--- src/rtl/brent_kung_adder_if.sv ---
// Operand/result bundle for the 8-bit Brent-Kung adder; bit 1 is the LSB.
interface brent_kung_adder_if;
  logic A_1, A_2, A_3, A_4, A_5, A_6, A_7, A_8;
  logic B_1, B_2, B_3, B_4, B_5, B_6, B_7, B_8;
  logic C_0;
  logic S_1, S_2, S_3, S_4, S_5, S_6, S_7, S_8;
  logic C_out;

  modport master (
    output A_1, A_2, A_3, A_4, A_5, A_6, A_7, A_8,
    output B_1, B_2, B_3, B_4, B_5, B_6, B_7, B_8,
    output C_0,
    input  S_1, S_2, S_3, S_4, S_5, S_6, S_7, S_8,
    input  C_out
  );

  modport slave (
    input  A_1, A_2, A_3, A_4, A_5, A_6, A_7, A_8,
    input  B_1, B_2, B_3, B_4, B_5, B_6, B_7, B_8,
    input  C_0,
    output S_1, S_2, S_3, S_4, S_5, S_6, S_7, S_8,
    output C_out
  );
endinterface

--- src/rtl/brent_kung_adder.sv ---
// 8-bit Brent-Kung parallel-prefix adder with carry-in/out and a registered 9-bit result.
module brent_kung_adder (
  input  logic                 clk,
  input  logic                 rst_n,
  brent_kung_adder_if.slave    bus
);

  logic [8:1] w_a;
  logic [8:1] w_b;
  logic [8:1] w_g;
  logic [8:1] w_p;
  logic       w_c0;

  assign w_a  = {bus.A_8, bus.A_7, bus.A_6, bus.A_5, bus.A_4, bus.A_3, bus.A_2, bus.A_1};
  assign w_b  = {bus.B_8, bus.B_7, bus.B_6, bus.B_5, bus.B_4, bus.B_3, bus.B_2, bus.B_1};
  assign w_c0 = bus.C_0;

  assign w_g = w_a & w_b;
  assign w_p = w_a ^ w_b;

  // Up-sweep level 1: adjacent pairs
  logic w_g21, w_p21, w_g43, w_p43, w_g65, w_p65, w_g87, w_p87;
  assign w_g21 = w_g[2] | (w_p[2] & w_g[1]);
  assign w_p21 = w_p[2] & w_p[1];
  assign w_g43 = w_g[4] | (w_p[4] & w_g[3]);
  assign w_p43 = w_p[4] & w_p[3];
  assign w_g65 = w_g[6] | (w_p[6] & w_g[5]);
  assign w_p65 = w_p[6] & w_p[5];
  assign w_g87 = w_g[8] | (w_p[8] & w_g[7]);
  assign w_p87 = w_p[8] & w_p[7];

  // Up-sweep level 2
  logic w_g41, w_p41, w_g85, w_p85;
  assign w_g41 = w_g43 | (w_p43 & w_g21);
  assign w_p41 = w_p43 & w_p21;
  assign w_g85 = w_g87 | (w_p87 & w_g65);
  assign w_p85 = w_p87 & w_p65;

  // Up-sweep level 3
  logic w_g81, w_p81;
  assign w_g81 = w_g85 | (w_p85 & w_g41);
  assign w_p81 = w_p85 & w_p41;

  // Down-sweep fills the remaining odd and [6:1] spans
  logic w_g61, w_p61, w_g31, w_p31, w_g51, w_p51, w_g71, w_p71;
  assign w_g61 = w_g65 | (w_p65 & w_g41);
  assign w_p61 = w_p65 & w_p41;
  assign w_g31 = w_g[3] | (w_p[3] & w_g21);
  assign w_p31 = w_p[3] & w_p21;
  assign w_g51 = w_g[5] | (w_p[5] & w_g41);
  assign w_p51 = w_p[5] & w_p41;
  assign w_g71 = w_g[7] | (w_p[7] & w_g61);
  assign w_p71 = w_p[7] & w_p61;

  // Fold the carry-in into each group span
  logic [8:0] w_c;
  assign w_c[0] = w_c0;
  assign w_c[1] = w_g[1] | (w_p[1] & w_c0);
  assign w_c[2] = w_g21  | (w_p21  & w_c0);
  assign w_c[3] = w_g31  | (w_p31  & w_c0);
  assign w_c[4] = w_g41  | (w_p41  & w_c0);
  assign w_c[5] = w_g51  | (w_p51  & w_c0);
  assign w_c[6] = w_g61  | (w_p61  & w_c0);
  assign w_c[7] = w_g71  | (w_p71  & w_c0);
  assign w_c[8] = w_g81  | (w_p81  & w_c0);

  logic [8:1] w_sum;
  assign w_sum = w_p ^ w_c[7:0];

  logic [8:1] r_sum;
  logic       r_cout;

  always_ff @(posedge clk) begin
    if (!rst_n) begin
      r_sum  <= '0;
      r_cout <= 1'b0;
    end else begin
      r_sum  <= w_sum;
      r_cout <= w_c[8];
    end
  end

  assign bus.S_1   = r_sum[1];
  assign bus.S_2   = r_sum[2];
  assign bus.S_3   = r_sum[3];
  assign bus.S_4   = r_sum[4];
  assign bus.S_5   = r_sum[5];
  assign bus.S_6   = r_sum[6];
  assign bus.S_7   = r_sum[7];
  assign bus.S_8   = r_sum[8];
  assign bus.C_out = r_cout;

endmodule

--- src/flat_wrapper.sv ---
// flat-port wrapper written by rule: the top's interface ports become plain ports
module brent_kung_adder_flat 
  (clk, rst_n, bus_A_1, bus_A_2, bus_A_3, bus_A_4, bus_A_5, bus_A_6, bus_A_7, bus_A_8, bus_B_1, bus_B_2, bus_B_3, bus_B_4, bus_B_5, bus_B_6, bus_B_7, bus_B_8, bus_C_0, bus_S_1, bus_S_2, bus_S_3, bus_S_4, bus_S_5, bus_S_6, bus_S_7, bus_S_8, bus_C_out);
  brent_kung_adder_if bus_i ();
  input  logic clk;
  input  logic rst_n;
  input wire logic [$bits(bus_i.A_1)-1:0] bus_A_1;
  input wire logic [$bits(bus_i.A_2)-1:0] bus_A_2;
  input wire logic [$bits(bus_i.A_3)-1:0] bus_A_3;
  input wire logic [$bits(bus_i.A_4)-1:0] bus_A_4;
  input wire logic [$bits(bus_i.A_5)-1:0] bus_A_5;
  input wire logic [$bits(bus_i.A_6)-1:0] bus_A_6;
  input wire logic [$bits(bus_i.A_7)-1:0] bus_A_7;
  input wire logic [$bits(bus_i.A_8)-1:0] bus_A_8;
  input wire logic [$bits(bus_i.B_1)-1:0] bus_B_1;
  input wire logic [$bits(bus_i.B_2)-1:0] bus_B_2;
  input wire logic [$bits(bus_i.B_3)-1:0] bus_B_3;
  input wire logic [$bits(bus_i.B_4)-1:0] bus_B_4;
  input wire logic [$bits(bus_i.B_5)-1:0] bus_B_5;
  input wire logic [$bits(bus_i.B_6)-1:0] bus_B_6;
  input wire logic [$bits(bus_i.B_7)-1:0] bus_B_7;
  input wire logic [$bits(bus_i.B_8)-1:0] bus_B_8;
  input wire logic [$bits(bus_i.C_0)-1:0] bus_C_0;
  output wire logic [$bits(bus_i.S_1)-1:0] bus_S_1;
  output wire logic [$bits(bus_i.S_2)-1:0] bus_S_2;
  output wire logic [$bits(bus_i.S_3)-1:0] bus_S_3;
  output wire logic [$bits(bus_i.S_4)-1:0] bus_S_4;
  output wire logic [$bits(bus_i.S_5)-1:0] bus_S_5;
  output wire logic [$bits(bus_i.S_6)-1:0] bus_S_6;
  output wire logic [$bits(bus_i.S_7)-1:0] bus_S_7;
  output wire logic [$bits(bus_i.S_8)-1:0] bus_S_8;
  output wire logic [$bits(bus_i.C_out)-1:0] bus_C_out;
  assign bus_i.A_1 = bus_A_1;
  assign bus_i.A_2 = bus_A_2;
  assign bus_i.A_3 = bus_A_3;
  assign bus_i.A_4 = bus_A_4;
  assign bus_i.A_5 = bus_A_5;
  assign bus_i.A_6 = bus_A_6;
  assign bus_i.A_7 = bus_A_7;
  assign bus_i.A_8 = bus_A_8;
  assign bus_i.B_1 = bus_B_1;
  assign bus_i.B_2 = bus_B_2;
  assign bus_i.B_3 = bus_B_3;
  assign bus_i.B_4 = bus_B_4;
  assign bus_i.B_5 = bus_B_5;
  assign bus_i.B_6 = bus_B_6;
  assign bus_i.B_7 = bus_B_7;
  assign bus_i.B_8 = bus_B_8;
  assign bus_i.C_0 = bus_C_0;
  assign bus_S_1 = bus_i.S_1;
  assign bus_S_2 = bus_i.S_2;
  assign bus_S_3 = bus_i.S_3;
  assign bus_S_4 = bus_i.S_4;
  assign bus_S_5 = bus_i.S_5;
  assign bus_S_6 = bus_i.S_6;
  assign bus_S_7 = bus_i.S_7;
  assign bus_S_8 = bus_i.S_8;
  assign bus_C_out = bus_i.C_out;
  brent_kung_adder u_core (.clk(clk), .rst_n(rst_n), .bus(bus_i));
endmodule
--- config.mk ---
export PLATFORM = asap7
export DESIGN_NAME = brent_kung_adder_flat
export DESIGN_NICKNAME = d
export VERILOG_FILES = /design/src/rtl/brent_kung_adder_if.sv /design/src/rtl/brent_kung_adder.sv /design/src/flat_wrapper.sv
export SDC_FILE = /design/constraint.sdc
export NUM_CORES = 1
export LEC_CHECK = 0
export BUFFER_PORTS_ARGS = -buffer_cell BUFx2_ASAP7_75t_R
export CORE_UTILIZATION = 47
export CORNER = BC
export DETAILED_ROUTE_END_ITERATION = 10
export HOLD_SLACK_MARGIN = 15.0
export PLACE_DENSITY = 0.78
export SLEW_MARGIN = 10
export SYNTH_ARGS = -nofsm -noshare
export SYNTH_HDL_FRONTEND = slang
export SYNTH_SLANG_ARGS = --single-unit
--- constraint.sdc ---
# times in ps, capacitances in fF
create_clock -name clk -period 199 [get_ports clk]
set_clock_uncertainty 5 [all_clocks]
set_input_delay 19.9 -clock clk [delete_from_list [all_inputs] [get_ports clk]]
set_output_delay 19.9 -clock clk [all_outputs]
set_load 2 [all_outputs]
--- asap7_excerpts/config.mk ---
# Excerpt of asap7/config.mk
# A value set with ?= is a default, which the design's own settings replace.
export DONT_USE_CELLS          = *x1p*_ASAP7* *xp*_ASAP7*
export DONT_USE_CELLS          += SDF* ICG*
export MIN_ROUTING_LAYER       ?= M2
export MIN_CLK_ROUTING_LAYER   ?= M4
export MAX_ROUTING_LAYER       ?= M7
--- asap7_excerpts/tech.lef ---
# Excerpt of asap7/lef/asap7_tech_1x_201209.lef
LAYER M2
  TYPE ROUTING ;
  DIRECTION HORIZONTAL ;
  WIDTH 0.018 ;
  PITCH 0.045 0.036 ;
END M2
LAYER M3
  TYPE ROUTING ;
  DIRECTION VERTICAL ;
  PITCH 0.036 ;
  WIDTH 0.018 ;
END M3
LAYER M4
  TYPE ROUTING ;
  DIRECTION HORIZONTAL ;
  PITCH 0.048 ;
  WIDTH 0.024 ;
END M4
LAYER M5
  TYPE ROUTING ;
  DIRECTION VERTICAL ;
  PITCH 0.048 ;
  WIDTH 0.024 ;
END M5
LAYER M6
  TYPE ROUTING ;
  DIRECTION HORIZONTAL ;
  PITCH 0.064 ;
  WIDTH 0.032 ;
END M6
LAYER M7
  TYPE ROUTING ;
  DIRECTION VERTICAL ;
  PITCH 0.064 ;
  WIDTH 0.032 ;
  TYPE ROUTING ;
  DIRECTION VERTICAL ;
END M7
# Excerpt of asap7/lef/asap7sc7p5t_28_R_1x_220121a.lef
SITE asap7sc7p5t
  CLASS CORE ;
  SIZE 0.054 BY 0.270 ;
END asap7sc7p5t
--- asap7_excerpts/setRC.tcl ---
# Excerpt of asap7/setRC.tcl
# Resistance in kohm and capacitance in fF, per um of wire. Final timing uses extracted values instead.
set_layer_rc -layer M2 -resistance 4.62311E-02 -capacitance 1.84542E-01
set_layer_rc -layer M3 -resistance 3.63251E-02 -capacitance 1.53955E-01
set_layer_rc -layer M4 -resistance 2.03083E-02 -capacitance 1.89434E-01
set_layer_rc -layer M5 -resistance 1.93005E-02 -capacitance 1.71593E-01
set_layer_rc -layer M6 -resistance 1.18619E-02 -capacitance 1.76146E-01
set_layer_rc -layer M7 -resistance 1.25311E-02 -capacitance 1.47030E-01
set_wire_rc -signal -resistance 3.23151E-02 -capacitance 1.73323E-01
set_wire_rc -clock -resistance 5.13971E-02 -capacitance 1.44549E-01
--- asap7_excerpts/cells.lib ---
/* An excerpt, not the whole library; the values are those that the flow read. Cells: for some kinds
   of gate, the type with the most instances after synthesis of run 1. Some cells of the worst setup
   path after synthesis of run 1 are included. Some of that path's arcs have their delay table, with
   only the index points near the path's slews and loads. Where several tables fit an arc's edges,
   the slowest sets its delay; tables that set no delay on this path are left out. The other tables
   are samples, cut to their first index points. Units and nominal conditions, the same in each
   file, are given once. Other cells, attributes and tables are omitted. */
/* asap7/lib/NLDM/asap7sc7p5t_AO_RVT_FF_nldm_211120.lib.gz */
library (asap7sc7p5t_AO_RVT_FF_nldm_211120) {
  delay_model : table_lookup;
  capacitive_load_unit (1,ff);
  leakage_power_unit : "1pW";
  time_unit : "1ps";
  voltage_unit : "1V";
  nom_temperature : 0;
  nom_voltage : 0.77;
  operating_conditions (PVT_0P77V_0C) {
    process : 1;
    temperature : 0;
    voltage : 0.77;
  }
  lu_table_template (delay_template_7x7_x1) {
    variable_1 : input_net_transition;
    variable_2 : total_output_net_capacitance;
  }
  cell (AO32x1_ASAP7_75t_R) {
    area : 0.11664;
    pin (Y) {
      direction : output;
      function : "(A1 * A2 * A3) + (B1 * B2)";
      max_capacitance : 46.08;
      timing () {
        related_pin : "B2";
        timing_sense : positive_unate;
        timing_type : combinational;
        when : "(A1 * A2 * !A3 * B1)";
        cell_rise (delay_template_7x7_x1) {
          index_1 ("5, 10");
          index_2 ("0.72, 1.44, 2.88");
          values ( \
            "16.6578, 19.4343, 24.0798", \
            "17.5846, 20.3581, 25.0001" \
          );
        }
      }
    }
    pin (A1) {
      direction : input;
      capacitance : 0.555933;
      rise_capacitance : 0.551033;
      fall_capacitance : 0.555933;
    }
    pin (A2) {
      direction : input;
      capacitance : 0.469737;
      rise_capacitance : 0.469737;
      fall_capacitance : 0.466388;
    }
    pin (A3) {
      direction : input;
      capacitance : 0.517448;
      rise_capacitance : 0.517448;
      fall_capacitance : 0.513832;
    }
    pin (B1) {
      direction : input;
      capacitance : 0.485909;
      rise_capacitance : 0.485159;
      fall_capacitance : 0.485909;
    }
    pin (B2) {
      direction : input;
      capacitance : 0.443089;
      rise_capacitance : 0.443089;
      fall_capacitance : 0.437955;
    }
  }
}
/* asap7/lib/NLDM/asap7sc7p5t_INVBUF_RVT_FF_nldm_220122.lib.gz */
library (asap7sc7p5t_INVBUF_RVT_FF_nldm_211120) {
  power_lut_template (power_template_7x7_x1) {
    variable_1 : input_transition_time;
    variable_2 : total_output_net_capacitance;
  }
  cell (INVx1_ASAP7_75t_R) {
    area : 0.04374;
    leakage_power () {
      value : 32.6162;
    }
    pin (Y) {
      direction : output;
      function : "!A";
      max_capacitance : 46.08;
      internal_power () {
        related_pin : "A";
        rise_power (power_template_7x7_x1) {
          index_1 ("5, 10");
          index_2 ("0.72, 1.44, 2.88");
          values ( \
            "0.156114, 0.160783, 0.164614", \
            "0.150311, 0.153121, 0.155965" \
          );
        }
      }
    }
    pin (A) {
      direction : input;
      capacitance : 0.683716;
      rise_capacitance : 0.683678;
      fall_capacitance : 0.683716;
    }
  }
}
/* asap7/lib/NLDM/asap7sc7p5t_SIMPLE_RVT_FF_nldm_211120.lib.gz */
library (asap7sc7p5t_SIMPLE_RVT_FF_nldm_250407) {
  lu_table_template (delay_template_7x7) {
    variable_1 : input_net_transition;
    variable_2 : total_output_net_capacitance;
  }
  cell (AND2x2_ASAP7_75t_R) {
    area : 0.08748;
    cell_leakage_power : 91.3895;
    leakage_power () {
      value : 91.3895;
    }
    pin (Y) {
      direction : output;
      function : "(A * B)";
      max_capacitance : 92.16;
      timing () {
        related_pin : "B";
        timing_sense : positive_unate;
        timing_type : combinational;
        cell_rise (delay_template_7x7) {
          index_1 ("5, 10");
          index_2 ("1.44, 2.88");
          values ( \
            "14.5526, 17.064", \
            "16.0074, 18.5079" \
          );
        }
      }
    }
    pin (A) {
      direction : input;
      capacitance : 0.565527;
      rise_capacitance : 0.565527;
      fall_capacitance : 0.554236;
    }
    pin (B) {
      direction : input;
      capacitance : 0.577011;
      rise_capacitance : 0.576139;
      fall_capacitance : 0.577011;
    }
  }
  cell (FAx1_ASAP7_75t_R) {
    area : 0.20412;
    pin (CON) {
      direction : output;
      function : "(!A * !B) + (!A * !CI) + (!B * !CI)";
      max_capacitance : 46.08;
      timing () {
        related_pin : "CI";
        timing_sense : negative_unate;
        timing_type : combinational;
        when : "(!A * B)";
        cell_rise (delay_template_7x7) {
          index_1 ("10, 20, 40");
          index_2 ("0.72, 1.44, 2.88");
          values ( \
            "14.9002, 18.8075, 26.4331", \
            "17.9819, 21.8717, 29.5052", \
            "23.0376, 27.7676, 35.8551" \
          );
        }
      }
    }
    pin (SN) {
      direction : output;
      function : "(A * B * !CI) + (A * !B * CI) + (!A * B * CI) + (!A * !B * !CI)";
      max_capacitance : 46.08;
    }
    pin (A) {
      direction : input;
      capacitance : 2.04328;
      rise_capacitance : 2.04328;
      fall_capacitance : 2.0414;
    }
    pin (B) {
      direction : input;
      capacitance : 2.24198;
      rise_capacitance : 2.23871;
      fall_capacitance : 2.24198;
    }
    pin (CI) {
      direction : input;
      capacitance : 1.65129;
      rise_capacitance : 1.64904;
      fall_capacitance : 1.65129;
    }
  }
  cell (XOR2x2_ASAP7_75t_R) {
    area : 0.16038;
    pin (Y) {
      direction : output;
      function : "(A * !B) + (!A * B)";
      max_capacitance : 92.16;
      timing () {
        related_pin : "B";
        timing_sense : non_unate;
        timing_type : combinational;
        cell_rise (delay_template_7x7) {
          index_1 ("5, 10, 20");
          index_2 ("1.44, 2.88");
          values ( \
            "23.7563, 26.3745", \
            "25.3921, 28.0178", \
            "28.3523, 30.9757" \
          );
        }
      }
    }
    pin (A) {
      direction : input;
      capacitance : 0.995826;
      rise_capacitance : 0.918719;
      fall_capacitance : 0.995826;
    }
    pin (B) {
      direction : input;
      capacitance : 1.08174;
      rise_capacitance : 1.08174;
      fall_capacitance : 1.0752;
    }
  }
}
/* asap7/lib/NLDM/asap7sc7p5t_SEQ_RVT_FF_nldm_220123.lib */
library (asap7sc7p5t_SEQ_RVT_FF_nldm_220123) {
  power_lut_template (passive_power_template_7x1) {
    variable_1 : input_transition_time;
  }
  cell (DFFHQNx1_ASAP7_75t_R) {
    area : 0.2916;
    leakage_power () {
      value : 150.698;
    }
    pin (QN) {
      direction : output;
      function : "IQN";
      max_capacitance : 46.08;
    }
    pin (CLK) {
      direction : input;
      capacitance : 0.52201;
      rise_capacitance : 0.517449;
      fall_capacitance : 0.52201;
      internal_power () {
        when : "(!D * !QN)";
        fall_power (passive_power_template_7x1) {
          index_1 ("5, 10");
          values ( \
            "0.729938, 0.724046" \
          );
        }
      }
    }
    pin (D) {
      direction : input;
      capacitance : 0.62135;
      rise_capacitance : 0.62135;
      fall_capacitance : 0.619256;
    }
    ff (IQN,IQNN) {
      clocked_on : "CLK";
      next_state : "!D";
    }
  }
}
The excerpt's cells in the synthesized netlist of run 1
{ "synth_cell_usage": {"columns": ["cell_type", "n", "total_area_um2"], "rows": [
  ["INVx1", 19, 0.831],
  ["DFFHQNx1", 9, 2.624],
  ["AND2x2", 9, 0.787],
  ["XOR2x2", 6, 0.962],
  ["FAx1", 4, 0.816],
  ["AO32x1", 1, 0.117],
  ["types not in the excerpt (12)", 21, 2.406],
  ["total", 69, 8.544]
]} }

Worst setup path after synthesis of run 1, arc by arc
No wires, ideal clock.
{ "synth_launch": {"path_kind": "input port to flip-flop", "input_arrival_ps": 19.9} }
{ "synth_arcs": {"columns": ["cell_type", "arc", "edge_in_out", "input_slew_ps", "fanout", "load_cap_fF", "cell_delay_ps", "t_out_ps"], "rows": [
  ["XOR2x2", "B -> Y", "fall -> rise", 0.0, 3, 2.32, 23.7, 43.6],
  ["AND4x1", "D -> Y", "rise -> rise", 11.6, 1, 0.44, 21.2, 64.8],
  ["AO32x1", "B2 -> Y", "rise -> rise", 8.7, 2, 1.66, 20.8, 85.6],
  ["NOR2x1", "A -> Y", "rise -> fall", 15.3, 1, 1.65, 12.3, 97.9],
  ["FAx1", "CI -> CON", "fall -> rise", 14.2, 1, 1.08, 18.1, 116.0],
  ["XNOR2x2", "A -> Y", "rise -> rise", 29.3, 1, 0.58, 23.9, 139.9],
  ["AND2x2", "B -> Y", "rise -> rise", 6.7, 1, 0.62, 13.6, 153.6]
]} }
{ "synth_path_end": {"t_arrival_ps": 153.6, "t_required_ps": 179.0, "slack_ps": 25.4} }

==> results of run 1 <==
==> flip-flops by register name (all words and copies together), names as in the netlist <==
| register | count |
|---|---|
| u_core.r_sum | 8 |
| u_core.bus.C_out | 1 |
==> power groups by stage <==
| stage | Combinational, mW | Sequential, mW | Clock, mW |
|---|---|---|---|
| 6_report | 0.0819 | 0.0834 | 0.0488 |
| 5_1_grt | 0.0859 | 0.0838 | 0.0511 |
| 4_1_cts | 0.0826 | 0.0835 | 0.0493 |
| 3_5_place_dp | 0.0821 | 0.0854 | 0 |
| 3_3_place_gp | 0.0814 | 0.0853 | 0 |
| 2_1_floorplan | 0.0590 | 0.0853 | 0 |
==> synth_stat cells <==
| master | count |
|---|---|
| INVx1 | 19 |
| AND2x2 | 9 |
| DFFHQNx1 | 9 |
| XOR2x2 | 6 |
| AND3x1 | 4 |
| FAx1 | 4 |
| XNOR2x2 | 4 |
| MAJx2 | 3 |
| NOR2x1 | 2 |
| AND4x1 | 1 |
| AND4x2 | 1 |
| AO21x1 | 1 |
| AO32x1 | 1 |
| BUFx3 | 1 |
| OA211x2 | 1 |
| OA22x2 | 1 |
| OR2x2 | 1 |
| OR3x2 | 1 |
==> cells by family (layout without fill, tap and decap cells) <==
kind of cell,after synthesis,count (layout)
xor+xnor,10,10
buf+inv,20,51
fa+ha+maj,7,7
compound gates,4,4
flops,9,9
simple gates,19,19
==> cells in the final DEF (no fill, tap or decap), types with 2 or more instances in the layout <==
cell type	synthesis	routed
AND2x2	9	9
AND3x1	4	4
BUFx2	0	32
DFFHQNx1	9	9
FAx1	4	4
INVx1	19	19
MAJx2	3	3
NOR2x1	2	2
XNOR2x2	4	4
XOR2x2	6	6
==> worst max-delay path, cell delays in order <==
cell and delay, ps:
BUFx2 13, XOR2x2 27, AND4x1 21, AO32x1 21, NOR2x1 13, FAx1 19, XNOR2x2 28, AND2x2 13
==> worst paths after layout <==
| path | slack [ps] | cells after the start | from | endpoint |
|---|---|---|---|---|
| setup / recovery | 41 | 8 | bus_B_4 | u_core.r_sum[8] |
| hold / removal | 18 | 4 | bus_A_1 | u_core.r_sum[1] |
==> layer usage <==
metal	vias up	part of all wire, %
M1	260	-
M2	275	32
M3	41	42
M4	17	13
M5	0	12
M6	0	0
M7	-	0
==> cell type report <==
cell class | instances | share of cell area (%)
Clock buffer | 4 | 2.50
Inverter | 19 | 7.13
Multi-Input combinational cell | 40 | 42.9
Sequential cell | 9 | 22.5
Tap cell | 30 | 7.50
Timing Repair Buffer | 28 | 17.5
==> repair_timing <==
action / 4_1_cts / 5_1_grt
hold buffers: 1 / 0
setup buffers: 0 / 0
endpoints found under the hold margin: 8 / 0
==> impl_metrics.env, run 1 <==
export IMPL_die_h_um=6.26
export IMPL_multiInputGateArea_um2=5.00
export IMPL_start_util_pct=50.1
export IMPL_post_drt_wl_per_cell_um=0.877
export IMPL_n_antenna_cell=0
export IMPL_synth_fa_ha_area_share_pct=14.2
export IMPL_placed_area_um2=11.3
export IMPL_cap_viol_max_count=0
export IMPL_power_switching_mw=0.0581
export IMPL_crit_arrival_ps=177
export IMPL_p_clk_share_pct=22.8
export IMPL_cts_resized=0
export IMPL_synthXorXnorAreaFrac_pct=18.8
export IMPL_leakage_nw=7.59
export IMPL_p_per_area_nw_per_um2=18400
export IMPL_grt_pass1_wl_um=210
export IMPL_seqCellArea_um2=2.62
export IMPL_cp_end_kind="flip-flop"
export IMPL_rsz0062_at_grt="false"
export IMPL_power_mw=0.214
export IMPL_vias_per_cell=4.56
export IMPL_finish_utilization_pct=68.4
export IMPL_vias=593
export IMPL_grt_max_degree=13
export IMPL_syn_nets=92
export IMPL_layout_drive_gt1_share_pct=59.0
export IMPL_detail_route_antenna_nets=0
export IMPL_drt_iter0_drc=5
export IMPL_ir_drop_mv=5.66
export IMPL_wl_m3_um=48
export IMPL_yosysSeqAreaShare_pct=30.7
export IMPL_nets=124
export IMPL_p_sw_share_pct=27.2
export IMPL_fillers=100
export IMPL_setup_tns_ps=0
export IMPL_synth_comb_area_leader="simple AND/OR/NAND/NOR gates"
export IMPL_yosysWarnings=1
export IMPL_core_area_um2=17.1
export IMPL_synth_simple_area_share_pct=20.1
export IMPL_ctsHtreeMaxLevel=1
export IMPL_critPathRequiredTime_ps=218
export IMPL_synth_area_leaders="DFFHQNx1 (31%), XOR2x2 (11%), INVx1 (9.7%)"
export IMPL_cp_max_fo=3
export IMPL_cts_buffers=3
export IMPL_wl_um=114
export IMPL_cts_tree="done"
export IMPL_root_buffer="BUFx2"
export IMPL_critPathKind="input port to flip-flop"
export IMPL_fmax_mhz=6310
export IMPL_synth_seq_cells=9
export IMPL_outcome="finished, final reports clean"
export IMPL_clk_pin_slew_ps=12
export IMPL_fp_row_count=15
export IMPL_maxSlewHeadroom_pct=90.8
export IMPL_final_setup_viol_count=0
export IMPL_slew_violations=0
export IMPL_die_area_um2=39.2
export IMPL_hold_class="input port to flip-flop"
export IMPL_fin_cells=130
export IMPL_grtUsagem2_pct=7.51
export IMPL_fin_area_um2=11.7
export IMPL_layout_area_overhead_vs_synth_pct=36.5
export IMPL_use_m3_pct=8.08
export IMPL_cell_internal_pwr_mw=0.156
export IMPL_drc=0
export IMPL_netlist_area_leader_share_pct=30.7
export IMPL_dp_slack_ps=5.30
export IMPL_drt_first_pass_iters=2
export IMPL_dieWidth_um=6.26
export IMPL_place_inst=125
export IMPL_hold_viol_final=0
export IMPL_post_route_period_util_pct=79.6
export IMPL_seqPwrFrac_pct=39.0
export IMPL_yosysTopAreaCell="DFFHQNx1"
export IMPL_wl_m2_um=36
export IMPL_hpwl_um=113
export IMPL_ios=28
export IMPL_p_comb_share_pct=38.2
export IMPL_cp_start_kind="input port"
export IMPL_grt_busiest_layer="M3"
export IMPL_synth_area_per_cell_um2=0.124
export IMPL_clockBufferDepth=2
export IMPL_synth_cells=69
export IMPL_numClockSinks=9
export IMPL_syn_area_um2=8.54
export IMPL_overflow=0
export IMPL_hold_ws_ps=17.7
export IMPL_use_m4_pct=2.09
export IMPL_route_m4_wl_um=15
export IMPL_finalCriticalPeriod_ps=158
export IMPL_tightest_slew_ps=29.3
export IMPL_synth_distinct_cells=18
export IMPL_synth_compound_area_share_pct=5.46
export IMPL_track_usage_pct=4.37
export IMPL_gp_congestion=0.469
export IMPL_numPortBuffers=27
export IMPL_grt_pass1_vias=633
export IMPL_fin_ws_ps=40.6
Power figures use the tool's default switching activity.
==> inputs of run 2 (changes only) <==
- clock period: 199 -> 160 ps (I/O delays scaled with it)
==> run 2 against run 1 <==
  * Combinational power rose by 36%
  * Wire length rose by 14%
  * Core utilization rose by 4.5 points
  * Via count rose by 5.7%
  * Setup slack got worse by 35 ps
  * Non-clock buffer count rose by 9
  * Final cell count rose by 6.9%
  * First-iteration DRC count fell by 100%
  * Sequential share of layout area fell by 1.4 points
  * Clock-buffer cell count did not move
  * Clock power rose by 24%
  * Critical path type unchanged
==> impl_metrics.env, run 2 (same netlist as run 1, synthesis figures left out) <==
export IMPL_outcome="finished, final reports clean"
export IMPL_finalCriticalPeriod_ps=154
export IMPL_root_buffer="BUFx2"
export IMPL_maxSlewHeadroom_pct=90.5
export IMPL_track_usage_pct=4.81
export IMPL_drt_first_pass_iters=1
export IMPL_gp_congestion=0.469
export IMPL_grt_pass1_vias=664
export IMPL_die_area_um2=39.2
export IMPL_path_delay_family="XOR/XNOR gates"
export IMPL_hold_class="input port to flip-flop"
export IMPL_final_common_cell="BUFx2"
export IMPL_ctsHtreeMaxLevel=1
export IMPL_post_drt_wl_per_cell_um=0.935
export IMPL_cts_resized=0
export IMPL_ir_drop_mv=6.60
export IMPL_cts_buffers=3
export IMPL_clockBufferDepth=2
export IMPL_fmax_mhz=6470
export IMPL_clk_pin_slew_ps=12
export IMPL_fillers=99
export IMPL_p_per_area_nw_per_um2=22100
export IMPL_critPathKind="input port to flip-flop"
export IMPL_numClockSinks=9
export IMPL_detail_route_antenna_nets=0
export IMPL_numPortBuffers=27
export IMPL_fin_ws_ps=5.54
export IMPL_dp_slack_ps=-29.4
export IMPL_cp_slowest_cell="XNOR2x2"
export IMPL_drc=0
export IMPL_layout_area_overhead_vs_synth_pct=45.6
export IMPL_grt_pass1_wl_um=229
export IMPL_grt_max_degree=13
export IMPL_rsz0062_at_grt="false"
export IMPL_die_h_um=6.26
export IMPL_cp_start_kind="input port"
export IMPL_crit_arrival_ps=173
export IMPL_start_util_pct=50.1
export IMPL_fp_row_count=15
export IMPL_dieWidth_um=6.26
export IMPL_top_register="u_core.r_sum"
export IMPL_cts_tree="done"
export IMPL_leakage_nw=8.15
export IMPL_critPathRequiredTime_ps=179
export IMPL_drt_iter0_drc=0
export IMPL_slew_violations=0
export IMPL_cap_viol_max_count=0
export IMPL_worstPathBufferInverterCount=1
export IMPL_vias_per_cell=4.51
export IMPL_core_area_um2=17.1
export IMPL_nets=133
export IMPL_layout_drive_gt1_share_pct=62.4
export IMPL_overflow=0
export IMPL_worstPathCellList="BUFx2 > XOR2x2 > AND4x1 > AO32x1 > NOR2x1 > FAx1 > XNOR2x2 > AND2x2"
export IMPL_layout_common_cells="BUFx2 (33), INVx1 (19), AND2x2 (9), DFFHQNx1 (9), BUFx3 (8)"
export IMPL_post_route_period_util_pct=96.5
export IMPL_tightest_slew_ps=30.6
export IMPL_seqCellArea_um2=2.62
export IMPL_n_antenna_cell=0
export IMPL_cp_end_kind="flip-flop"
export IMPL_ios=28
export IMPL_slowest_delay_ps=29
export IMPL_final_setup_viol_count=0
export IMPL_hold_ws_ps=17.3
export IMPL_hpwl_um=126
export IMPL_cp_max_fo=3
export IMPL_wl_um=130
export IMPL_largest_reg_flops=8
export IMPL_hold_viol_final=0
export IMPL_multiInputGateArea_um2=5.00
export IMPL_vias=627
## run 2: cell types whose count changed in the layout (fill, tap and decap cells not counted)
| cell | delta |
|---|---|
| BUFx3 | +8 |
| BUFx2 | +1 |
## run 2: report_power, final
| group | switching (mW) | internal, mW |
|---|---|---|
| Clock | 0.0276 | 0.0330 |
| Sequential | 0.00294 | 0.101 |
| Combinational | 0.0440 | 0.0668 |
## run 2: worst paths after layout
check	startpoint	endpoint	slack, ps	depth (start not counted)
worst min-delay path	bus_B_7	u_core.r_sum[7]	17	4
worst max-delay path	bus_B_3	u_core.r_sum[8]	6	8
## run 2: area by class of cell
cell class	count	share of cell area [%]
inverters	19	6.68
repair buffers	37	22.6
well taps	30	7.03
multi-input cells	40	40.2
flip-flops and latches	9	21.1
clock buffers	4	2.34
## run 2: stage by stage
stage	utilization (%)	cells	power (mW)	setup TNS, ps	area, µm²
after CTS	72.9	139	0.276	0	12.4
after floorplan	-	69	0.179	-9.68	8.54
after global routing	72.9	139	0.282	0	12.4
after detailed placement	70.3	133	0.217	-64.9	12.0
after global placement	70.3	133	0.215	-58.0	12.0
final	72.9	139	0.275	0	12.4
## run 2: what timing repair did
action                                 in CTS  in global routing
setup buffers                               0                  0
hold buffers                                2                  0
endpoints found under the hold margin       8                  0
## run 2: routing by layer
layer / global-route usage [%] / vias up / routed length (µm)
M1: - / 278 / -
M2: 7.06 / 297 / 38
M3: 10.4 / 33 / 62
M4: 2.55 / 19 / 15
M5: 3.56 / 0 / 13
M6: 0 / 0 / 0
M7: 0 / - / 0
==> inputs of run 3 (changes only) <==
- CORE_UTILIZATION: 47 -> 43
- PLACE_DENSITY: 0.78 -> 0.76
- REMOVE_ABC_BUFFERS: unset -> 1
- clock period: 160 -> 130 ps (I/O delays scaled with it)
==> run 3 against run 2 <==
  * The flow now finishes with violations (setup timing)
  * Non-clock buffer count rose by 9
  * Total power rose by 31%
  * Core utilization up 1.0 points
  * Critical path depth unchanged
  * Sequential share of layout area is 2.5 points lower
==> impl_metrics.env, run 3 (same netlist as run 1, synthesis figures left out) <==
export IMPL_dieWidth_um=6.46
export IMPL_cts_buffers=3
export IMPL_clockBufferDepth=2
export IMPL_wl_m2_um=40
export IMPL_clk_pin_slew_ps=13
export IMPL_finish_utilization_pct=73.9
export IMPL_rsz0062_at_grt="true"
export IMPL_top_layer="M5"
export IMPL_layout_drive_gt1_share_pct=65.3
export IMPL_numPortBuffers=27
export IMPL_grt_max_degree=9
export IMPL_layout_common_cells="BUFx2 (30), INVx1 (19), BUFx3 (11), AND2x2 (9), DFFHQNx1 (9)"
export IMPL_layout_area_overhead_vs_synth_pct=65.5
export IMPL_final_setup_viol_count=3
export IMPL_root_buffer="BUFx2"
export IMPL_dp_slack_ps=-54.3
export IMPL_critPathKind="input port to flip-flop"
export IMPL_setup_tns_ps=-17.8
export IMPL_ctsHtreeMaxLevel=1
export IMPL_fillers=107
export IMPL_drc=0
export IMPL_drt_iter0_drc=2
export IMPL_hold_ws_ps=17.9
export IMPL_cp_start_kind="input port"
export IMPL_post_route_period_util_pct=110
export IMPL_cp_max_fo=2
export IMPL_wl_um=145
export IMPL_n_antenna_cell=0
export IMPL_seqCellArea_um2=2.62
export IMPL_outcome="complete, but fails checks"
export IMPL_die_area_um2=41.7
export IMPL_violations="setup timing"
export IMPL_cp_end_kind="flip-flop"
export IMPL_wl_m3_um=71
export IMPL_multiInputGateArea_um2=5.00
export IMPL_fin_ws_ps=-12.5
export IMPL_hold_viol_final=0
export IMPL_grt_pass1_vias=765
export IMPL_nets=142
export IMPL_die_h_um=6.46
export IMPL_overflow=0
export IMPL_critPathRequiredTime_ps=149
export IMPL_fp_row_count=16
export IMPL_vias_per_cell=4.47
export IMPL_power_mw=0.361
export IMPL_slowest_delay_ps=28
export IMPL_cap_viol_max_count=0
export IMPL_post_drt_wl_per_cell_um=0.967
export IMPL_drt_first_pass_iters=2
export IMPL_worstPathCellList="BUFx12f > XOR2x2 > AND4x1 > AO32x1 > NOR2x1 > FAx1 > XNOR2x2 > AND2x2"
export IMPL_detail_route_antenna_nets=0
export IMPL_finalCriticalPeriod_ps=143
export IMPL_start_util_pct=44.7
export IMPL_top_register="u_core.r_sum"
export IMPL_cp_slowest_cell="XNOR2x2"
export IMPL_vias=671
export IMPL_gp_congestion=0.467
export IMPL_leakage_nw=9.71
export IMPL_core_area_um2=19.1
export IMPL_placed_area_um2=12.1
export IMPL_final_common_cell="BUFx2"
export IMPL_maxSlewHeadroom_pct=90.9
export IMPL_p_per_area_nw_per_um2=25500
export IMPL_grt_pass1_wl_um=271
export IMPL_numClockSinks=9
export IMPL_fin_area_um2=14.1
export IMPL_route_m4_wl_um=13
export IMPL_largest_reg_flops=8
export IMPL_hold_class="input port to flip-flop"
export IMPL_crit_arrival_ps=162
export IMPL_place_inst=135
export IMPL_fmax_mhz=7020
export IMPL_ir_drop_mv=7.80
export IMPL_cts_tree="done"
export IMPL_slew_violations=0
export IMPL_fin_cells=150
export IMPL_hpwl_um=117
export IMPL_ios=28
export IMPL_track_usage_pct=5.12
export IMPL_tightest_slew_ps=29.2
==> run 3: cell count changes in the layout (fill, tap and decap cells not counted), sizes merged <==
cell,change
BUF,+9
==> run 3: path summary, 6_finish.rpt <==
path	start	end	slack (ps)	depth (start not counted)
setup / recovery	bus_A_6	u_core.r_sum[8]	-13	8
hold / removal	rst_n	u_core.r_sum[5]	18	3
==> run 3: repair_timing <==
action,in CTS,in global routing
endpoints found under the hold margin,9,0
setup buffers,1,0
setup endpoints to repair,3,3
gates resized for setup,29,1
pin swaps,9,6
hold buffers,10,0
==> run 3: metal layers <==
metal  global-route usage [%]  vias to the layer above
M7                          0                        -
M6                          0                        0
M3                       10.7                       35
M5                       5.84                        0
M2                       6.94                      321
M4                       1.90                       19
M1                          -                      296
==> run 3: area by class of cell <==
| type | count | area share (%) |
|---|---|---|
| Multi-Input combinational cell | 40 | 35.4 |
| Inverter | 19 | 5.88 |
| Clock buffer | 4 | 2.06 |
| Sequential cell | 9 | 18.6 |
| Timing Repair Buffer | 46 | 31.5 |
| Tap cell | 32 | 6.60 |
==> run 3: power by group <==
group,internal (mW),total (mW),switching [mW],leakage (nW)
logic,0.101,0.158,0.0564,8.10
registers,0.124,0.128,0.00360,1.43
clock network,0.0406,0.0759,0.0352,0.174
==> run 3: worst max-delay path, delay by kind of cell <==
kind	cells	cell delay, ps
adder cells (fa/ha/maj)	1	18
XOR/XNOR	2	52
buffers and inverters	1	10
AO/OA/AOI/OAI	1	22
AND/OR/NAND/NOR	3	46
